## config.mk

```make
export PLATFORM = asap7
export DESIGN_NAME = oam_dma_arbiter_flat
export DESIGN_NICKNAME = d
export VERILOG_FILES = /design/src/rtl/oam_dma_arbiter_if.sv /design/src/rtl/oam_dma_arbiter.sv /design/src/flat_wrapper.sv
export SDC_FILE = /design/constraint.sdc
export NUM_CORES = 1
export LEC_CHECK = 0
export ABC_AREA = 1
export ABC_CLOCK_PERIOD_IN_PS = 225
export BUFFER_PORTS_ARGS = -buffer_cell BUFx2_ASAP7_75t_R
export CAP_MARGIN = 30
export CORE_ASPECT_RATIO = 0.75
export CORE_MARGIN = 1
export CORE_UTILIZATION = 30
export CORNER = BC
export DETAILED_ROUTE_END_ITERATION = 10
export GPL_TIMING_DRIVEN = 0
export HOLD_SLACK_MARGIN = 3.0
export PLACE_DENSITY = 0.64
export SETUP_SLACK_MARGIN = 10.0
export SLEW_MARGIN = 20
export SYNTH_ARGS = -nofsm -noshare
export SYNTH_HDL_FRONTEND = slang
export SYNTH_SLANG_ARGS = --single-unit
```

## constraint.sdc

```tcl
# times in ps, capacitances in fF
create_clock -name clock -period 225 [get_ports clock]
set_clock_uncertainty 20 [all_clocks]
set_input_delay 45 -clock clock [delete_from_list [all_inputs] [get_ports clock]]
set_output_delay 45 -clock clock [all_outputs]
set_load 10 [all_outputs]
```

## src/rtl/oam_dma_arbiter_if.sv

```systemverilog
// rtl/oam_dma_arbiter_if.sv - CPU and memory-fabric signal bundle for the OAM DMA arbiter
// slave is the arbiter's view; master is the CPU/fabric side driving it.
interface oam_dma_arbiter_if;
  logic [15:0] cpu_addr;
  logic        cpu_we;
  logic        cpu_re;
  logic [7:0]  cpu_wdata;
  logic [7:0]  cpu_rdata;
  logic [15:0] mem_addr;
  logic        mem_we;
  logic        mem_re;
  logic [7:0]  mem_wdata;
  logic [7:0]  mem_rdata;
  logic        dma_active;
  logic [7:0]  dma_src;

  modport slave (
    input  cpu_addr, cpu_we, cpu_re, cpu_wdata, mem_rdata,
    output cpu_rdata, mem_addr, mem_we, mem_re, mem_wdata, dma_active, dma_src
  );

  modport master (
    output cpu_addr, cpu_we, cpu_re, cpu_wdata, mem_rdata,
    input  cpu_rdata, mem_addr, mem_we, mem_re, mem_wdata, dma_active, dma_src
  );
endinterface

```

## src/rtl/oam_dma_arbiter.sv

```systemverilog
// rtl/oam_dma_arbiter.sv - shared memory bus arbiter with FF46-triggered OAM DMA copy
// CPU passes straight through while idle; during a transfer the DMA owns mem_* exclusively.
module oam_dma_arbiter #(
  parameter int unsigned DMA_LEN      = 160,
  parameter logic [15:0] DMA_REG_ADDR = 16'hFF46,
  parameter logic [15:0] DEST_BASE    = 16'hFE00,
  parameter int unsigned START_DELAY  = 1
) (
  input logic               clock,
  input logic               reset_n,
  oam_dma_arbiter_if.slave  bus
);

  localparam int unsigned DW = (START_DELAY > 1) ? $clog2(START_DELAY) : 1;
  localparam logic [7:0]    LAST_IDX = 8'(DMA_LEN - 1);
  localparam logic [DW-1:0] DLY_LAST = DW'((START_DELAY > 0) ? START_DELAY - 1 : 0);

  typedef enum logic [1:0] {
    IDLE,
    START,
    RD,
    WR
  } state_t;

  localparam state_t RESTART = (START_DELAY == 0) ? RD : START;

  state_t        state_q, state_d;
  logic [7:0]    index_q, index_d;
  logic [7:0]    dma_src_q, dma_src_d;
  logic [DW-1:0] dly_q, dly_d;

  logic          reg_hit;
  logic          reg_wr;
  logic [7:0]    src_eff;

  assign reg_hit = (bus.cpu_addr == DMA_REG_ADDR);
  assign reg_wr  = bus.cpu_we && reg_hit;

  // Echo RAM (E000-FFFF) aliases work RAM at C000-DFFF.
  assign src_eff = (dma_src_q >= 8'hE0) ? (dma_src_q - 8'h20) : dma_src_q;

  always_ff @(posedge clock or negedge reset_n) begin
    if (!reset_n) begin
      state_q   <= IDLE;
      index_q   <= 8'h00;
      dma_src_q <= 8'h00;
      dly_q     <= '0;
    end else begin
      state_q   <= state_d;
      index_q   <= index_d;
      dma_src_q <= dma_src_d;
      dly_q     <= dly_d;
    end
  end

  always_comb begin
    state_d   = state_q;
    index_d   = index_q;
    dma_src_d = dma_src_q;
    dly_d     = dly_q;
    case (state_q)
      START: begin
        if (dly_q == DLY_LAST) begin
          dly_d   = '0;
          state_d = RD;
        end else begin
          dly_d = dly_q + 1'b1;
        end
      end
      RD: state_d = WR;
      WR: begin
        if (index_q == LAST_IDX) begin
          state_d = IDLE;
        end else begin
          index_d = index_q + 8'h01;
          state_d = RD;
        end
      end
      default: state_d = state_q;
    endcase
    // A register write from any state (re)starts the transfer from byte 0.
    if (reg_wr) begin
      dma_src_d = bus.cpu_wdata;
      index_d   = 8'h00;
      dly_d     = '0;
      state_d   = RESTART;
    end
  end

  always_comb begin
    bus.mem_addr  = 16'h0000;
    bus.mem_we    = 1'b0;
    bus.mem_re    = 1'b0;
    bus.mem_wdata = 8'h00;
    if (reset_n) begin
      case (state_q)
        IDLE: begin
          bus.mem_addr  = bus.cpu_addr;
          bus.mem_we    = bus.cpu_we;
          bus.mem_re    = bus.cpu_re;
          bus.mem_wdata = bus.cpu_wdata;
        end
        RD: begin
          bus.mem_re   = 1'b1;
          bus.mem_addr = {src_eff, index_q};
        end
        WR: begin
          bus.mem_we    = 1'b1;
          bus.mem_addr  = DEST_BASE + {8'h00, index_q};
          bus.mem_wdata = bus.mem_rdata;
        end
        default: bus.mem_addr = 16'h0000;
      endcase
    end
  end

  always_comb begin
    bus.cpu_rdata = bus.mem_rdata;
    if (bus.cpu_re && reg_hit) begin
      bus.cpu_rdata = dma_src_q;
    end else if (state_q != IDLE) begin
      bus.cpu_rdata = 8'hFF;
    end
  end

  assign bus.dma_active = (state_q != IDLE);
  assign bus.dma_src    = dma_src_q;

endmodule

```

## src/flat_wrapper.sv

```systemverilog
// flat-port wrapper written by rule: the top's interface ports become plain ports
module oam_dma_arbiter_flat 
#(
  parameter int unsigned DMA_LEN      = 160,
  parameter logic [15:0] DMA_REG_ADDR = 16'hFF46,
  parameter logic [15:0] DEST_BASE    = 16'hFE00,
  parameter int unsigned START_DELAY  = 1
)
  (clock, reset_n, bus_cpu_addr, bus_cpu_we, bus_cpu_re, bus_cpu_wdata, bus_mem_rdata, bus_cpu_rdata, bus_mem_addr, bus_mem_we, bus_mem_re, bus_mem_wdata, bus_dma_active, bus_dma_src);
  oam_dma_arbiter_if bus_i ();
  input logic clock;
  input logic reset_n;
  input wire logic [$bits(bus_i.cpu_addr)-1:0] bus_cpu_addr;
  input wire logic [$bits(bus_i.cpu_we)-1:0] bus_cpu_we;
  input wire logic [$bits(bus_i.cpu_re)-1:0] bus_cpu_re;
  input wire logic [$bits(bus_i.cpu_wdata)-1:0] bus_cpu_wdata;
  input wire logic [$bits(bus_i.mem_rdata)-1:0] bus_mem_rdata;
  output wire logic [$bits(bus_i.cpu_rdata)-1:0] bus_cpu_rdata;
  output wire logic [$bits(bus_i.mem_addr)-1:0] bus_mem_addr;
  output wire logic [$bits(bus_i.mem_we)-1:0] bus_mem_we;
  output wire logic [$bits(bus_i.mem_re)-1:0] bus_mem_re;
  output wire logic [$bits(bus_i.mem_wdata)-1:0] bus_mem_wdata;
  output wire logic [$bits(bus_i.dma_active)-1:0] bus_dma_active;
  output wire logic [$bits(bus_i.dma_src)-1:0] bus_dma_src;
  assign bus_i.cpu_addr = bus_cpu_addr;
  assign bus_i.cpu_we = bus_cpu_we;
  assign bus_i.cpu_re = bus_cpu_re;
  assign bus_i.cpu_wdata = bus_cpu_wdata;
  assign bus_i.mem_rdata = bus_mem_rdata;
  assign bus_cpu_rdata = bus_i.cpu_rdata;
  assign bus_mem_addr = bus_i.mem_addr;
  assign bus_mem_we = bus_i.mem_we;
  assign bus_mem_re = bus_i.mem_re;
  assign bus_mem_wdata = bus_i.mem_wdata;
  assign bus_dma_active = bus_i.dma_active;
  assign bus_dma_src = bus_i.dma_src;
  oam_dma_arbiter #(.DMA_LEN(DMA_LEN), .DMA_REG_ADDR(DMA_REG_ADDR), .DEST_BASE(DEST_BASE), .START_DELAY(START_DELAY)) u_core (.clock(clock), .reset_n(reset_n), .bus(bus_i));
endmodule
```

==> results.json, run 1 <==
{
  "portBuffers": 78,
  "final.setup.worst_slack_ps": -27.8,
  "grt_use_total_pct": 7.50,
  "crit_fanout": 10,
  "hold_class": "in -> reg",
  "crit_family": "buffers and inverters",
  "ys_seq_area_share_pct": 28.1,
  "pwr_density_cell_nw_per_um2": 10500,
  "avgSynthCellArea_um2": 0.122,
  "rsz0062_at_grt": "yes",
  "first_pass_iters": 3,
  "antennaDiodeCount": 0,
  "worstSetupEndpointType": "output port",
  "wl_per_cell_um": 1.98,
  "crit_start": "u_core.state_q[0]",
  "pin_count": 79,
  "grt_max_degree": 19,
  "synthDominantCellAreaShare_pct": 28.1,
  "critical_path_class": "reg -> out",
  "final_cell_mix": "56 x BUFx2, 47 x BUFx6f, 29 x OAI21x1",
  "drc": 0,
  "clock_latency_ps": 35,
  "die_x_um": 12.4,
  "peakVddDrop_uv": 3930,
  "drv_slew": 0,
  "ys_warn_count": 1,
  "gp_congestion": 0.561,
  "violations": "setup timing",
  "path_cells": "BUFx6f, BUFx6f, NOR2x2, BUFx6f, AO32x2, BUFx6f",
  "worst_pin_slew_ps": 61.5,
  "route.vias.total": 2434,
  "p_leak_nw": 31.2,
  "tritoncts": "built",
  "slowest_stage": "DFFASRHQNx1",
  "cts_max_level": 1,
  "path_common_cell": "BUFx6f",
  "multiInputGateArea_um2": 15.4,
  "total_power_mw": 0.408,
  "synthToLayoutAreaGrowth_pct": 60.4,
  "drv_cap": 0,
  "row_count": 28,
  "grt_pass1_wl_um": 1150,
  "synth.distinct_cells": 28,
  "regArea_um2": 6.82,
  "worst-path-buf-inv": 4,
  "yosysTopAreaCell": "DFFASRHQNx1",
  "ys_seq_elements": 18,
  "outcome": "complete, but fails checks",
  "startpoint_type": "register",
  "clock_path_buffers": 2,
  "numCtsBuffers": 3,
  "arrival_ps": 188,
  "routed_wl_um": 757,
  "synth.top_cells.by_area": "DFFASRHQNx1 28%, OAI21x1 14%, AO32x1 8.6%",
  "cts_sinks": 18,
  "hold_violations": 0,
  "die_h_um": 9.80,
  "grt_overflow": 0,
  "hpwl_um": 554,
  "ctsRootBufferMaster": "BUFx2",
  "critical_path_required_ps": 160,
  "syn_area_um2": 24.3,
  "fmax_ghz": 3.96,
  "start_util_pct": 31.0,
  "layout_commonest_cell": "BUFx2",
  "final_nets": 363,
  "drtIter0Drc": 45,
  "drive_gt1_share_pct": 54.0,
  "pre_cts_slack_ps": -47.4,
  "reg2reg_from": "u_core.state_q[0]",
  "fin_crit_sh_pct": 112,
  "slowest_delay_ps": 49,
  "max_slew_margin_pct": 80.8,
  "nFillCells": 385,
  "ant_nets": 0,
  "design.die.area_um2": 121,
  "min_period_ps": 253,
  "netlist_instances": 199,
  "core_area_um2": 78.4,
  "setup_viol": 34,
  "grt_pass1_vias": 2267,
  "hp-start": "bus_cpu_wdata[5]",
  "clk_pin_slew_worst_paths_ps": 27,
  "routed_via_density": 6.37
}
==> synth_stat cells <==
| cell | n |
|---|---|
| AND2x2 | 4 |
| AND2x4 | 1 |
| AND3x1 | 5 |
| AND3x2 | 2 |
| AO21x1 | 6 |
| AO22x1 | 1 |
| AO32x1 | 18 |
| AOI21x1 | 4 |
| BUFx2 | 5 |
| BUFx3 | 1 |
| BUFx6f | 3 |
| DFFASRHQNx1 | 18 |
| INVx1 | 31 |
| INVx2 | 4 |
| NAND2x1 | 19 |
| NAND2x2 | 3 |
| NAND3x1 | 1 |
| NAND3x2 | 2 |
| NOR2x1 | 12 |
| NOR2x2 | 6 |
| NOR3x1 | 2 |
| OA211x2 | 6 |
| OA21x2 | 4 |
| OAI21x1 | 29 |
| OR2x2 | 9 |
| OR3x1 | 1 |
| TIEHIx1 | 1 |
| XOR2x2 | 1 |
==> sequential cells by signal (all words and copies together), names as in the netlist <==
signal / cells
u_core.index_q: 8
u_core.bus.dma_src: 8
u_core.state_q: 2
==> worst register-to-register path: stages (launching register included) <==
cell         delay (ps)
DFFASRHQNx1          49
BUFx6f               18
BUFx6f               14
NOR2x2                8
BUFx3                16
INVx1                13
AOI21x1              18
NAND2x1              12
AND3x2               20
==> kinds of logic (layout without fill, tap and decap cells) <==
kind of cell,after synthesis,after routing,synth area share [%]
flip-flops,18,18,28.1
other,1,18,0.180
AO/OA/AOI/OAI,68,68,31.7
buffers and inverters,44,154,10.2
AND/OR/NAND/NOR,67,67,29.2
XOR/XNOR,1,1,0.659
==> final timing paths <==
path,endpoint,slack [ps],cells past startpoint
worst max-delay path,bus_mem_wdata[1],-28,6
worst min-delay path,u_core.bus.dma_src[5],10,4
worst max register to register,u_core.index_q[0],26,8
worst min register to register,u_core.index_q[3],34,3
max in group asynchronous,u_core.bus.dma_src[4],154,2
min in group asynchronous,u_core.index_q[6],15,2
==> metrics by stage <==
stage | hold WS (ps) | instance area [um^2] | setup TNS, ps | instances | utilization [%]
after floorplan | 8.10 | 25.4 | -27.0 | 216 | -
after global placement | 31.9 | 32.7 | -1107 | 350 | 41.7
after detailed placement | 33.8 | 32.7 | -1104 | 350 | 41.7
after CTS | 10.6 | 37.8 | -737 | 374 | 48.2
after global routing | 10.6 | 39.0 | -936 | 382 | 49.8
final | 10.2 | 39.0 | -795 | 382 | 49.8
==> power breakdown <==
group / internal [mW] / switching [mW] / total [mW]
clock: 0.0382 / 0.0441 / 0.0823
sequential: 0.112 / 0.0183 / 0.130
combinational: 0.0785 / 0.117 / 0.196
total: 0.228 / 0.179 / 0.408
==> per-layer routing <==
metal	global-route usage [%]	wire, um	up-vias
M7	0	0	-
M6	0	0	0
M5	3.09	44	0
M4	2.00	71	52
M3	14.0	349	184
M2	17.6	292	1289
M1	-	-	909
==> cell type report <==
type	instances	share of cell area, %
buffer	9	2.99
clock buffer	4	1.01
inverter	35	4.67
multi-input combinational	136	39.3
sequential	18	17.5
tap	56	4.19
tie	18	2.02
timing repair buffer	105	28.1
timing repair inverter	1	0.224
==> timing repair <==
action,in CTS,in global routing
gates cloned,2,1
endpoints found under the setup margin,35,35
hold buffers,9,0
resized for setup,124,17
setup buffers,9,8
hold endpoints to repair,26,0
pin swaps,13,17
Power figures use the tool's default switching activity.
==> run 2: changes to the inputs <==
- BUFFER_PORTS_ARGS: -buffer_cell BUFx2_ASAP7_75t_R -> -buffer_cell BUFx3_ASAP7_75t_R
- GPL_ROUTABILITY_DRIVEN: unset -> 1
==> run 2 against run 1 <==
Effect of this change: the flow still finishes with violations (setup timing); core utilization is 0.056 points lower; die area did not move; largest cell class unchanged; routed wire length unchanged; sequential share of layout area is essentially flat; combinational power up 3%; global-route usage increased by 0.17 points; flip-flop and latch count stayed put; worst hold slack better by 0.15 ps; power is 0.42% higher.
==> results.json, run 2 (same netlist as run 1, synthesis figures left out) <==
{
  "outcome": "complete, but fails checks",
  "violations": "setup timing",
  "clock_path_buffers": 2,
  "dp.cells": 350,
  "placed_area_um2": 33.8,
  "core_area_um2": 78.4,
  "critical_path_class": "reg -> out",
  "final_cell_mix": "53 x BUFx3, 43 x BUFx6f, 29 x OAI21x1",
  "layout_commonest_cell": "BUFx3",
  "setup_viol": 35,
  "route.vias.total": 2417,
  "drive_gt1_share_pct": 53.0,
  "clock_latency_ps": 35,
  "portBuffers": 78,
  "m2Wirelength_um": 289,
  "ctsRootBufferMaster": "BUFx2",
  "seq_power_share_pct": 31.8,
  "slowest_stage": "DFFASRHQNx1",
  "antennaDiodeCount": 0,
  "drv_cap": 0,
  "fin_crit_sh_pct": 111,
  "combPwrFrac_pct": 49.0,
  "synthToLayoutAreaGrowth_pct": 60.3,
  "path_cells": "BUFx3, INVx4, BUFx6f, AO21x1, OA211x2, BUFx6f",
  "design.die.area_um2": 121,
  "holdWs_ps": 10.4,
  "pin_count": 79,
  "grt_use_total_pct": 7.67,
  "drtIter0Drc": 54,
  "arrival_ps": 185,
  "min_period_ps": 250,
  "pwr_density_cell_nw_per_um2": 10500,
  "p_sw_share_pct": 43.1,
  "die_h_um": 9.80,
  "max_slew_margin_pct": 80.3,
  "drv_slew": 0,
  "die_x_um": 12.4,
  "clk_pin_slew_worst_paths_ps": 27,
  "hpwl_um": 569,
  "final_area_um2": 39.0,
  "cts_sinks": 18,
  "clock_power_share_pct": 19.2,
  "grt_pass1_wl_um": 1180,
  "routed_wl_um": 757,
  "finalNonFillerCells": 377,
  "slowest_delay_ps": 46,
  "pre_cts_slack_ps": -38.5,
  "intPower_mw": 0.233,
  "rsz0062_at_grt": "yes",
  "wl_per_cell_um": 2.01,
  "numCtsBuffers": 3,
  "worstSetupEndpointType": "output port",
  "first_pass_iters": 3,
  "p_sw_mw": 0.176,
  "hold_class": "in -> reg",
  "path_common_cell": "BUFx6f",
  "critical_path_required_ps": 160,
  "hold_violations": 0,
  "row_count": 28,
  "crit_fanout": 6,
  "drc": 0,
  "final_nets": 358,
  "dr_wl_m3_um": 332,
  "tritoncts": "built",
  "worst_pin_slew_ps": 63.0,
  "fmax_ghz": 4.00,
  "nFillCells": 430,
  "gp_congestion": 0.563,
  "startpoint_type": "register",
  "routed_via_density": 6.41,
  "final.setup.worst_slack_ps": -25.0,
  "cts_max_level": 1,
  "p_leak_nw": 30.8,
  "wl_m4_um": 72,
  "grt_pass1_vias": 2319,
  "ant_nets": 0,
  "start_util_pct": 31.0,
  "grt_overflow": 0,
  "grt_max_degree": 19,
  "peakVddDrop_uv": 3570
}
==> run 2: cell count changes in the layout (fill, tap and decap cells not counted), moves of 3 or more <==
cell | before | now
BUFx2 | 56 | 14
BUFx3 | 13 | 53
BUFx4f | 0 | 3
BUFx6f | 47 | 43
==> run 2: final timing paths <==
check / end / slack, ps / depth (start not counted) / from
max in group asynchronous: u_core.bus.dma_src[3] / 149 / 2 / reset_n
worst min register to register: u_core.index_q[3] / 32 / 3 / u_core.index_q[3]
worst min-delay path: u_core.bus.dma_src[4] / 10 / 4 / bus_cpu_wdata[4]
worst max register to register: u_core.index_q[7] / 26 / 6 / u_core.index_q[0]
min in group asynchronous: u_core.index_q[3] / 17 / 2 / reset_n
worst max-delay path: bus_mem_addr[15] / -25 / 6 / u_core.state_q[1]
==> run 2: layer usage <==
layer | vias up | part of all wire (%) | track usage [%]
M4 | 66 | 9.5 | 2.50
M1 | 900 | - | -
M3 | 162 | 44 | 13.8
M5 | 0 | 8.2 | 3.36
M6 | 0 | 0 | 0
M7 | - | 0 | 0
M2 | 1289 | 38 | 18.0
==> run 2: worst max-delay path, delay by kind of cell (launching register included) <==
family | cells | cell delay (ps)
buf+inv | 4 | 60
flops | 1 | 46
compound gates | 2 | 42
==> run 2: stage by stage <==
stage | setup TNS, ps | util (%) | power, mW
floorplan | -27.0 | - | 0.263
global placement | -649 | 43.1 | 0.315
detailed placement | -662 | 43.1 | 0.316
CTS | -691 | 49.3 | 0.411
global route | -911 | 49.7 | 0.422
finish | -709 | 49.7 | 0.410
==> run 2: power by group through the flow <==
stage	Combinational (mW)	Clock, mW	Sequential (mW)
2_1_floorplan	0.131	0	0.131
3_3_place_gp	0.182	0	0.133
3_5_place_dp	0.184	0	0.133
4_1_cts	0.201	0.0803	0.130
5_1_grt	0.208	0.0834	0.131
6_report	0.201	0.0787	0.130
==> run 2: area by class of cell <==
class / count / area, um^2 / share of cell area [%]
tie: 18 / 0.787 / 2.02
clock buffer: 4 / 0.394 / 1.01
tap: 56 / 1.63 / 4.19
sequential: 18 / 6.82 / 17.5
buffer: 9 / 1.14 / 2.92
timing repair buffer: 101 / 10.9 / 28.0
inverter: 35 / 1.87 / 4.79
multi-input combinational: 136 / 15.4 / 39.5
==> run 2: repair_timing <==
action                                  in CTS  in global routing
gates cloned                                 1                  0
setup buffers                               11                  2
endpoints found under the setup margin      35                 35
pin swaps                                   23                 10
hold endpoints to repair                    26                  0
hold buffers                                 9                  0
resized for setup                           91                  6
==> run 3: changes to the inputs <==
- RECOVER_POWER: unset -> 100
==> run 3 against run 2 <==
Effect of this change: the run still ends with setup timing unresolved; routed wire length rose by 0.26%; register-to-register slack got worse by 18 ps; power down 1.4%; non-clock buffer count stayed put; final area decreased by 1.5%; global-route usage unchanged; combinational power decreased by 2%; via count rose by 0.41%; critical endpoint unchanged; largest power group unchanged; highest routed layer unchanged.
==> results.json, run 3 (same netlist as run 1, synthesis figures left out) <==
{
  "pwr_density_cell_nw_per_um2": 10500,
  "grt_pass1_wl_um": 1180,
  "violations": "setup timing",
  "drive_gt1_share_pct": 51.4,
  "clk_pin_slew_worst_paths_ps": 27,
  "drc": 0,
  "fmax_ghz": 4.00,
  "final_area_um2": 38.4,
  "cts_sinks": 18,
  "clock_latency_ps": 35,
  "nFillCells": 434,
  "final_cell_mix": "42 x BUFx6f, 42 x BUFx3, 29 x OAI21x1",
  "worstSetupEndpointType": "output port",
  "slowest_stage": "DFFASRHQNx1",
  "numCtsBuffers": 3,
  "path_common_cell": "BUFx6f",
  "die_x_um": 12.4,
  "routed_wl_um": 759,
  "path_cells": "BUFx3, INVx4, BUFx6f, AO21x1, OA211x2, BUFx6f",
  "routed_via_density": 6.44,
  "design.die.area_um2": 121,
  "max_slew_margin_pct": 80.5,
  "worst_hold_path.num_cells": 4,
  "setup_viol": 35,
  "core_area_um2": 78.4,
  "grt_max_degree": 19,
  "startpoint_type": "register",
  "final.setup.worst_slack_ps": -25.0,
  "antennaDiodeCount": 0,
  "slowest_delay_ps": 46,
  "worst-path-buf-inv": 4,
  "grt_pass1_vias": 2319,
  "peakVddDrop_uv": 3370,
  "tritoncts": "built",
  "clock_path_buffers": 2,
  "ctsRootBufferMaster": "BUFx2",
  "hold_violations": 0,
  "outcome": "complete, but fails checks",
  "whs_endpoint": "u_core.bus.dma_src[4]",
  "rsz0062_at_grt": "yes",
  "reg2reg_from": "u_core.index_q[0]",
  "drtIter0Drc": 46,
  "crit_family": "buffers and inverters",
  "r2r_cells": 6,
  "min_period_ps": 250,
  "grt_use_total_pct": 7.67,
  "first_pass_iters": 3,
  "fin_crit_sh_pct": 111,
  "ant_nets": 0,
  "worst_pin_slew_ps": 62.4,
  "final_nets": 358,
  "critical_path_class": "reg -> out",
  "grt_overflow": 0,
  "synthToLayoutAreaGrowth_pct": 57.8,
  "p_leak_nw": 30.0,
  "hp-start": "bus_cpu_wdata[4]",
  "gp_congestion": 0.563,
  "start_util_pct": 31.0,
  "route.vias.total": 2427,
  "die_h_um": 9.80,
  "pin_count": 79,
  "placed_area_um2": 33.8,
  "drv_cap": 0,
  "hold_class": "in -> reg",
  "rrSetupSlack_ps": 8,
  "hpwl_um": 569,
  "drv_slew": 0,
  "portBuffers": 78,
  "cts_max_level": 1,
  "critical_path_required_ps": 160,
  "crit_fanout": 6,
  "wl_per_cell_um": 2.01,
  "arrival_ps": 185,
  "reg2reg_to": "u_core.index_q[7]",
  "pre_cts_slack_ps": -38.5,
  "row_count": 28
}
-- run 3: final cells by class --
class | instances | area (um^2) | area share [%]
Sequential cell | 18 | 6.82 | 17.8
Tap cell | 56 | 1.63 | 4.26
Timing Repair Buffer | 101 | 10.8 | 28.0
Buffer | 9 | 1.06 | 2.77
Inverter | 35 | 1.87 | 4.86
Tie cell | 18 | 0.787 | 2.05
Clock buffer | 4 | 0.394 | 1.03
Multi-Input combinational cell | 136 | 15.0 | 39.2
-- run 3: stage by stage --
| step | utilization (%) | std cells | setup TNS, ps | power (mW) | hold WS, ps |
|---|---|---|---|---|---|
| floorplan | - | 216 | -27.0 | 0.263 | 8.10 |
| global placement | 43.1 | 350 | -649 | 0.315 | 30.7 |
| detailed placement | 43.1 | 350 | -662 | 0.316 | 31.3 |
| CTS | 49.3 | 375 | -691 | 0.411 | 9.76 |
| global route | 49.0 | 377 | -912 | 0.417 | 9.64 |
| finish | 49.0 | 377 | -725 | 0.404 | 10.2 |
-- run 3: how the worst max path moves through the flow --
stage	from	slack (ps)	end	depth (start not counted)
global placement	bus_cpu_addr[1]	-37	bus_cpu_rdata[0]	10
global route	u_core.state_q[1]	-30	bus_cpu_rdata[6]	7
CTS	u_core.state_q[1]	-24	bus_cpu_rdata[0]	7
detailed placement	bus_cpu_addr[1]	-38	bus_cpu_rdata[0]	10
finish	u_core.state_q[1]	-25	bus_mem_addr[15]	6
floorplan	bus_cpu_addr[1]	-3	bus_cpu_rdata[0]	8
-- run 3: worst reg2reg max path: cells and delay by family (launching register included) --
kind             cells  stage delay, ps
and+or+nand+nor      6             128
DFF                  1              55
-- run 3: power breakdown --
part	total, mW	internal, mW	switching, mW
logic	0.197	0.0820	0.115
registers	0.128	0.112	0.0167
clock network	0.0788	0.0380	0.0408
total	0.404	0.232	0.172
-- run 3: layer usage --
| layer | share of wire, % | track usage (%) | up-vias | wire [um] |
|---|---|---|---|---|
| M7 | 0 | 0 | - | 0 |
| M6 | 0 | 0 | 0 | 0 |
| M5 | 8.3 | 3.36 | 0 | 63 |
| M4 | 9.6 | 2.50 | 66 | 73 |
| M3 | 43 | 13.8 | 170 | 329 |
| M2 | 39 | 18.0 | 1291 | 293 |
| M1 | - | - | 900 | - |
-- run 3: what timing repair did --
item                       4_1_cts  5_1_grt
hold buffers                     9        0
setup buffers                   11        2
setup endpoints to repair       35       35
pin swaps                       23       10
gates cloned                     1        0
resized for setup               91        6
hold endpoints to repair        26        0
